<file path="config.mk">
export PLATFORM = ihp-sg13g2
export DESIGN_NAME = rock_spawner
export DESIGN_NICKNAME = d
export VERILOG_FILES = /design/src/rtl/rock_spawner.sv
export SDC_FILE = /design/constraint.sdc
export NUM_CORES = 1
export LEC_CHECK = 0
export BUFFER_PORTS_ARGS = -buffer_cell sg13g2_buf_2
export CORE_MARGIN = 24
export CORE_UTILIZATION = 25
export DETAILED_ROUTE_END_ITERATION = 10
export PLACE_DENSITY = 0.45
export RECOVER_POWER = 25
export SYNTH_ARGS = -nofsm -noshare
export SYNTH_HDL_FRONTEND = slang
export SYNTH_SLANG_ARGS = --single-unit
</file>
<file path="constraint.sdc">
create_clock -name clk60hz -period 2.01 [get_ports clk60hz]
set_clock_uncertainty 0.15 [all_clocks]
set_input_delay 0.3015 -clock clk60hz [delete_from_list [all_inputs] [get_ports clk60hz]]
set_output_delay 0.3015 -clock clk60hz [all_outputs]
set_load 0.03 [all_outputs]
</file>
<file path="src/rtl/rock_spawner.sv">
// Rock spawner: every SPAWN_INTERVAL frames, launches a rock into the lowest free slot from a random screen edge.
// Build option ROCK_SPAWN_RAMP_EN: each confirmed launch shortens the interval by 8 frames (floor 30).
//
// state   | meaning
// IDLE    | frame counter runs down while enable is high
// SEARCH  | pick lowest free slot, capture launch parameters
// ISSUE   | one-cycle start strobe to the chosen slot
// CONFIRM | slot must have gone busy, else spawnFail
module rock_spawner #(
    parameter int NUM_ROCKS      = 8,
    parameter int SPAWN_INTERVAL = 120
) (
    input  logic                 clk60hz,
    input  logic                 resetn,
    input  logic                 enable,
    input  logic [NUM_ROCKS-1:0] inUse,
    output logic [NUM_ROCKS-1:0] start,
    output logic [9:0]           initialX,
    output logic [9:0]           initialY,
    output logic [2:0]           dirX,
    output logic [2:0]           dirY,
    output logic [7:0]           spawnCount,
    output logic                 spawnFail
);

    localparam int          SW        = $clog2(NUM_ROCKS);
    localparam logic [9:0]  INTERVAL  = 10'(SPAWN_INTERVAL);
    localparam logic [15:0] LFSR_SEED = 16'hACE1;

    typedef enum logic [1:0] {IDLE, SEARCH, ISSUE, CONFIRM} state_t;

    state_t               state_q;
    logic [9:0]           frame_cnt_q;
    logic [15:0]          lfsr_q, lfsr_d;
    logic [SW-1:0]        slot_q, slot_d;
    logic                 slot_found_d;
    logic                 seen_q;
    logic [NUM_ROCKS-1:0] start_q;
    logic [9:0]           x_q, y_q, x_d, y_d;
    logic [2:0]           dx_q, dy_q, dx_d, dy_d;
    logic [7:0]           count_q;
    logic                 fail_q;
    logic [9:0]           reload_w, reload_next_w;
    logic [9:0]           along_w, across_w;
    logic [1:0]           mag_x_in_w, mag_y_in_w;

`ifdef ROCK_SPAWN_RAMP_EN
    logic [9:0] reload_q;
    assign reload_w      = reload_q;
    assign reload_next_w = (reload_q >= 10'd38) ? reload_q - 10'd8 :
                           ((reload_q > 10'd30) ? 10'd30 : reload_q);
`else
    assign reload_w      = INTERVAL;
    assign reload_next_w = INTERVAL;
`endif

    // Fibonacci LFSR x^16+x^14+x^13+x^11+1, right-shifting; never reaches zero from a nonzero seed
    always_comb begin
        lfsr_d = {lfsr_q[0] ^ lfsr_q[2] ^ lfsr_q[3] ^ lfsr_q[5], lfsr_q[15:1]};
    end

    always_comb begin
        slot_d       = '0;
        slot_found_d = 1'b0;
        for (int i = NUM_ROCKS - 1; i >= 0; i--) begin
            if (!inUse[i]) begin
                slot_d       = SW'(i);
                slot_found_d = 1'b1;
            end
        end
    end

    always_comb begin
        along_w    = (lfsr_q[15:7] >= 9'd480) ? {1'b0, lfsr_q[15:7]} - 10'd32 : {1'b0, lfsr_q[15:7]};
        across_w   = {1'b0, lfsr_q[15:7]} + 10'd64;
        mag_x_in_w = (lfsr_q[3:2] == 2'b00) ? 2'b01 : lfsr_q[3:2];
        mag_y_in_w = (lfsr_q[5:4] == 2'b00) ? 2'b01 : lfsr_q[5:4];
        x_d  = '0;
        y_d  = '0;
        dx_d = '0;
        dy_d = '0;
        case (lfsr_q[1:0])
            2'd0: begin
                x_d  = 10'd0;
                y_d  = along_w;
                dx_d = {1'b0, mag_x_in_w};
                dy_d = {lfsr_q[6], lfsr_q[5:4]};
            end
            2'd1: begin
                x_d  = 10'd639;
                y_d  = along_w;
                dx_d = {1'b1, mag_x_in_w};
                dy_d = {lfsr_q[6], lfsr_q[5:4]};
            end
            2'd2: begin
                x_d  = across_w;
                y_d  = 10'd0;
                dx_d = {lfsr_q[6], lfsr_q[3:2]};
                dy_d = {1'b0, mag_y_in_w};
            end
            default: begin
                x_d  = across_w;
                y_d  = 10'd479;
                dx_d = {lfsr_q[6], lfsr_q[3:2]};
                dy_d = {1'b1, mag_y_in_w};
            end
        endcase
    end

    always_ff @(posedge clk60hz or negedge resetn) begin
        if (!resetn) begin
            state_q     <= IDLE;
            frame_cnt_q <= INTERVAL;
            lfsr_q      <= LFSR_SEED;
            slot_q      <= '0;
            seen_q      <= 1'b0;
            start_q     <= '0;
            x_q         <= '0;
            y_q         <= '0;
            dx_q        <= '0;
            dy_q        <= '0;
            count_q     <= '0;
            fail_q      <= 1'b0;
`ifdef ROCK_SPAWN_RAMP_EN
            reload_q    <= INTERVAL;
`endif
        end else begin
            lfsr_q  <= lfsr_d;
            start_q <= '0;
            fail_q  <= 1'b0;
            case (state_q)
                IDLE: begin
                    if (enable) begin
                        if (frame_cnt_q <= 10'd1) begin
                            state_q     <= SEARCH;
                            frame_cnt_q <= reload_w;
                        end else begin
                            frame_cnt_q <= frame_cnt_q - 10'd1;
                        end
                    end
                end
                SEARCH: begin
                    if (slot_found_d) begin
                        slot_q  <= slot_d;
                        start_q <= NUM_ROCKS'(1) << slot_d;
                        x_q     <= x_d;
                        y_q     <= y_d;
                        dx_q    <= dx_d;
                        dy_q    <= dy_d;
                        state_q <= ISSUE;
                    end else begin
                        // every slot busy: retry on the very next frame
                        frame_cnt_q <= 10'd1;
                        state_q     <= IDLE;
                    end
                end
                ISSUE: begin
                    seen_q  <= inUse[slot_q];
                    state_q <= CONFIRM;
                end
                CONFIRM: begin
                    if (seen_q || inUse[slot_q]) begin
                        if (count_q != 8'hFF) begin
                            count_q <= count_q + 8'd1;
                        end
                        frame_cnt_q <= reload_next_w;
`ifdef ROCK_SPAWN_RAMP_EN
                        reload_q    <= reload_next_w;
`endif
                    end else begin
                        fail_q <= 1'b1;
                    end
                    state_q <= IDLE;
                end
                default: state_q <= IDLE;
            endcase
        end
    end

    assign start      = start_q;
    assign initialX   = x_q;
    assign initialY   = y_q;
    assign dirX       = dx_q;
    assign dirY       = dy_q;
    assign spawnCount = count_q;
    assign spawnFail  = fail_q;

endmodule

</file>
# [Word-level counts from Yosys, hierarchy flattened]
# Cells that the tools add are included.
[op_classes] mux=38 n_addsub=4 n_reduce_logical=11 n_eq_ne=10 n_lt_le_gt_ge=3 shifts=1 bitwise_logic=3
[op_table] operator="two-way mux 10 bit" n=5
[op_table] operator="case mux 10 bit (2 select lines)" n=2
[op_table] operator="case mux 10 bit (3 select lines)" n=1
[op_table] operator="two-way mux 3 bit" n=8
[op_table] operator="two-way mux 8 bit" n=2
[op_table] operator="case mux 3 bit (2 select lines)" n=2
[op_table] operator="two-way mux 1 bit" n=11
[op_table] operator="adder 9 x 7 -> 10 bit (second input constant)" n=1
[op_table] operator="less-or-equal comparator 10 x 1 -> 1 bit (second input constant)" n=1
[op_table] operator="two-way mux 2 bit" n=5
[op_table] operator="subtractor 10 x 1 -> 10 bit (second input constant)" n=1
[op_table] operator="subtractor 9 x 6 -> 10 bit (second input constant)" n=1
[op_table] operator="greater-or-equal comparator 9 bit (second input constant)" n=1
[op_table] operator="adder 8 x 1 -> 8 bit (second input constant)" n=1
[op_table] operator="logical NOT 2 bit" n=4
[op_table] operator="!= test 2 bit (second input constant)" n=4
[op_table] operator="!= test 8 bit (second input constant)" n=1
[op_table] operator="case mux 2 bit (4 select lines)" n=1
[op_table] operator="left shift 1 x 3 -> 8 bit (first input constant)" n=1
[op_table] operator="equality test 2 bit (second input constant)" n=3
[op_table] operator="equality test 2 x 1 -> 1 bit (second input constant)" n=2
[op_table] operator="< comparator 3 x 4 -> 1 bit (second input constant)" n=1
[op_table] operator="AND reduction 2 bit" n=2
[op_table] operator="AND reduction 4 bit" n=1
[op_table] operator="6 further kinds" n=8
[totals] inputBits=11 elab_cells=82 output_inout_bits=43 ff_bits=75

# [Depth between registers and ports, before layout]
[depth] word_depth=11 ltp_mapped=7 ltp_nobuf=5

# [Least setup slack after synthesis]
# OpenSTA, ideal clock, no wires.
[synth_timing] path_type="input -> register" from="in inUse[0]" to="reg frame_cnt_q[0]" setup_time_ns=0.121 cell_stages=6 setup_slack_ns=0.642 t_required_ns=1.739 n_path_buf=1 t_arrival_ns=1.097 cell_sequence="and4_1 a21o_1 buf_8 and2_2 mux2_1 or3_1"
[synth_via] elab_chain_cells=5 elab_cells_between_ends=7 classes_between="eq/ne: 2; mux: 3; reduce/logical: 2"
[synth_rtl] item="from (decl)" line="16" source="input logic [NUM_ROCKS-1:0] inUse,"
[synth_rtl] item="binary-select mux 1 bit (select 3 bit)" line="162" source="if (seen_q || inUse[slot_q]) begin"
[synth_rtl] item="two-way mux 1 bit (not written as such)" line="162"
[synth_rtl] item="logical OR 1 bit" line="162"
[synth_rtl] item="!= test 2 bit (no line)"
[synth_rtl] item="AND reduction 4 bit (no line) *"
[synth_rtl] item="to (signal assigned)" line="136" source="frame_cnt_q <= reload_w;"
[synth_rtl] item="to (signal assigned)" line="138" source="frame_cnt_q <= frame_cnt_q - 10'd1;"
[synth_rtl] item="to (signal assigned)" line="166" source="frame_cnt_q <= reload_next_w;"
[synth_rtl] item="to (decl)" line="33" source="logic [9:0] frame_cnt_q;"
# Every way passes the cells marked *; elsewhere a longest branch is shown, timed or not. The select of a mux whose other input is x is not followed.
# A chain may end at the register's enable or synchronous reset.

# [Worst setup path in the final report]
[layout_timing] from="reg state_q[1]" to="reg x_q[2] (netlist: initialX[2])"
[layout_via] elab_chain_cells=2
[layout_rtl] item="from (decl)" line="32" source="state_t state_q;"
[layout_rtl] item="from (signal assigned)" line="112" source="state_q <= IDLE;"
[layout_rtl] item="from (signal assigned)" line="135" source="state_q <= SEARCH;"
[layout_rtl] item="from (signal assigned)" line="150" source="state_q <= ISSUE;"
[layout_rtl] item="equality test 2 x 1 -> 1 bit" line="131" source="case (state_q)"
[layout_rtl] item="AND reduction 2 bit (no line)"
[layout_rtl] item="to (signal assigned)" line="118" source="x_q <= '0;"
[layout_rtl] item="to (signal assigned)" line="146" source="x_q <= x_d;"
[layout_rtl] item="to (decl)" line="39" source="logic [9:0] x_q, y_q, x_d, y_d;"
# No other way between the ends.

==> metrics <==
max_cap viols=0; Min Hold Slack=about 0.016 ns; setup_tns=0 ns; setup bufs post-CTS=0; clock root buffer master=buf_8; Main synth FF type=dfrbpq_1; P_int=4.27 mW; vias per inst=around 6; die area=~42000 µm²; final hold viol count=0; starting density of the core=0.260; most common cell in the netlist=dfrbpq_1; syn_nets=357; Horiz. Die Dim=approximately 200 µm; clock buffer depth=2; # setup viols final=0; Overall Power=between 5 and 6 mW; Core ar.=roughly 24000 µm²; Critical Path RT=roughly 2 ns; most area-hungry cell type in the Yosys netlist=dfrbpq_1; DRC Markers=0; clock transition at the registers of the reported paths=around 0.030 ns; first-pass GRT wire length=around 19000 µm; fmax=about 650 MHz; Design Area, Final=7530 µm²; combinational share of power=0.231; dpl hpwl=just over 9000 µm; Post-CTS Resized=0; Commonest cells post-synth=dfrbpq_1, nand2_1, o21ai_1; Yosys top cell area share=0.590; vias in the first global route=2922; warnings from Yosys=1; Final Slew Violations=0; # port buffers=between 50 and 60; Slew headroom=0.844; CTS Hold Buffers Added=0; synth unique cells=31; Yosys reg bits=74; I/O pin total=between 50 and 60; worst vdd ir=between 10000 and 15000 µV; wl on Metal2=roughly 6100 µm; DR WL Metal3=5750 µm; antenna violations before repair=0; crit path time final=around 1.5 ns; Worst setup EP type=flip-flop; WL final=~12000 µm; RSZ-0062 raised after global routing=false; post-synthesis to final-layout area growth=22.4%; Die Y-Extent=roughly 200 µm; worst setup path class=flip-flop to flip-flop; Pwr per Cell Area=~770 nW/µm²; multi-input logic area=around 2200 µm²; Nets=about 450; P_sw=between 1.5 and 2 mW; largest net degree at the start of global routing=17; Clock power frac=0.294; worst skew pair latency=roughly 0.30 ns; CP arrival=about 1.6 ns; synth top area cells=dfrbpq_1, o21ai_1, nand2_1; Synth Instances=approximately 350; fin crit share=0.766; Tot GR Track Use=0.0404; TritonCTS clock tree=done; worst slew pin tran=0.391 ns; Vias=2671; wire length on Metal4=approximately 86 µm; register area=3630 µm²; Netlist Area Pre-Place=between 6000 and 7000 µm²; Iteration-0 DRC Markers=122; Net Sw Frac=0.263; mean area per synthesized cell=roughly 18 µm²; n_diodes=0; H-tree depth=4; Placer Congestion=around 0.52; failing checks=max-fanout violations; clock sink total=74; max-fanout violation count=1; sequential cell fraction of total power=0.475; wire per inst=~27 µm; # fillers=1577; Core Rows=40; total global routing overflow=0; HP Class=input pin to flip-flop; outcome=finished, violations left; Crit Path Max Fanout=8; utilization after layout=0.318; Leak=1050 nW; CP startpoint kind=flip-flop; share of post-route cells with drive strength above 1=0.162; Well Taps=0; Pre-Repair DR Iteration Count=4; dpl cell area=~6800 µm²; Num CTS Buffers=17; share of the yosys chip area belonging to registers=0.590; Final ANT Viol Nets=0
## logic make-up after synthesis
family | Yosys count | synth area share
mux | 11 | 0.0325
buf+inv | 41 | 0.0469
flops | 74 | 0.590
xor+xnor | 8 | 0.0189
other cells | 1 | 0.00118
compound gates | 83 | 0.132
simple gates | 128 | 0.179
## final timing paths
check,start,end,slack [ns],cells after the start
max,state_q[1],initialX[2],0.47,7
min,inUse[0],start[0],0.02,2
max reg2reg,state_q[1],initialX[2],0.47,7
min reg2reg,lfsr_q[6],lfsr_q[5],0.07,0
max in group asynchronous,resetn,spawnCount[1],0.95,4
min in group asynchronous,resetn,initialY[4],0.13,1
## per-stage QoR
stage | setup WS (ns) | instances
floorplan | 0.642 | 346
global placement | 0.395 | 420
detailed placement | 0.356 | 421
CTS | 0.488 | 444
global route | 0.305 | 444
finish | 0.470 | 444
## power by group through the flow
stage,clock [mW],sequential (mW),combinational (mW)
after floorplan,0,2.98,0.691
after global placement,0,2.78,1.37
after detailed placement,0,2.77,1.37
after CTS,1.74,2.76,1.37
after global routing,1.80,2.80,1.50
final,1.70,2.75,1.34
## critical path, stage by stage, from the launching register on
cell,delay [ns]
dfrbpq_1,0.23
nand2b_1,0.26
a21o_1,0.24
buf_2,0.14
buf_4,0.10
buf_1,0.08
nor3_1,0.12
a21o_1,0.09
## cell usage in the layout (no fill, tap or decap), types with 3 or more instances in the layout
cell and instances:
dfrbpq_1 74, mux2_1 11, nand4_1 6, nand3b_1 3, nor2b_1 3, nand2b_1 10
nor2_1 19, inv_1 35, buf_16 16, and2_1 4, buf_2 52, a21oi_1 22
nor3_1 10, and4_1 4, o21ai_1 46, nand3_1 12, xnor2_1 8, nand2_1 49
buf_1 34, a21o_1 10
## layer usage
metal,part of all wire,vias to the layer above,GRT usage
Metal5,0,-,0
Metal4,0.0072,0,0
Metal3,0.48,20,0.0684
Metal2,0.51,1226,0.0959
Metal1,-,1425,-
## area by class of cell
| class | instances | area share |
|---|---|---|
| multi-input combinational | 230 | 0.295 |
| clock buffer | 17 | 0.0995 |
| sequential | 74 | 0.482 |
| tie | 1 | 0.000964 |
| inverter | 29 | 0.0210 |
| clock inverter | 6 | 0.00434 |
| timing repair buffer | 87 | 0.0974 |
## sequential cells by signal (all words and copies together), names as in the netlist
signal,cells
spawnCount,8
dirX,3
spawnFail,1
state_q,2
seen_q,1
slot_q,3
dirY,3
lfsr_q,16
initialX,10
frame_cnt_q,10
initialY,9
start,8
Power figures use the tool's default switching activity.
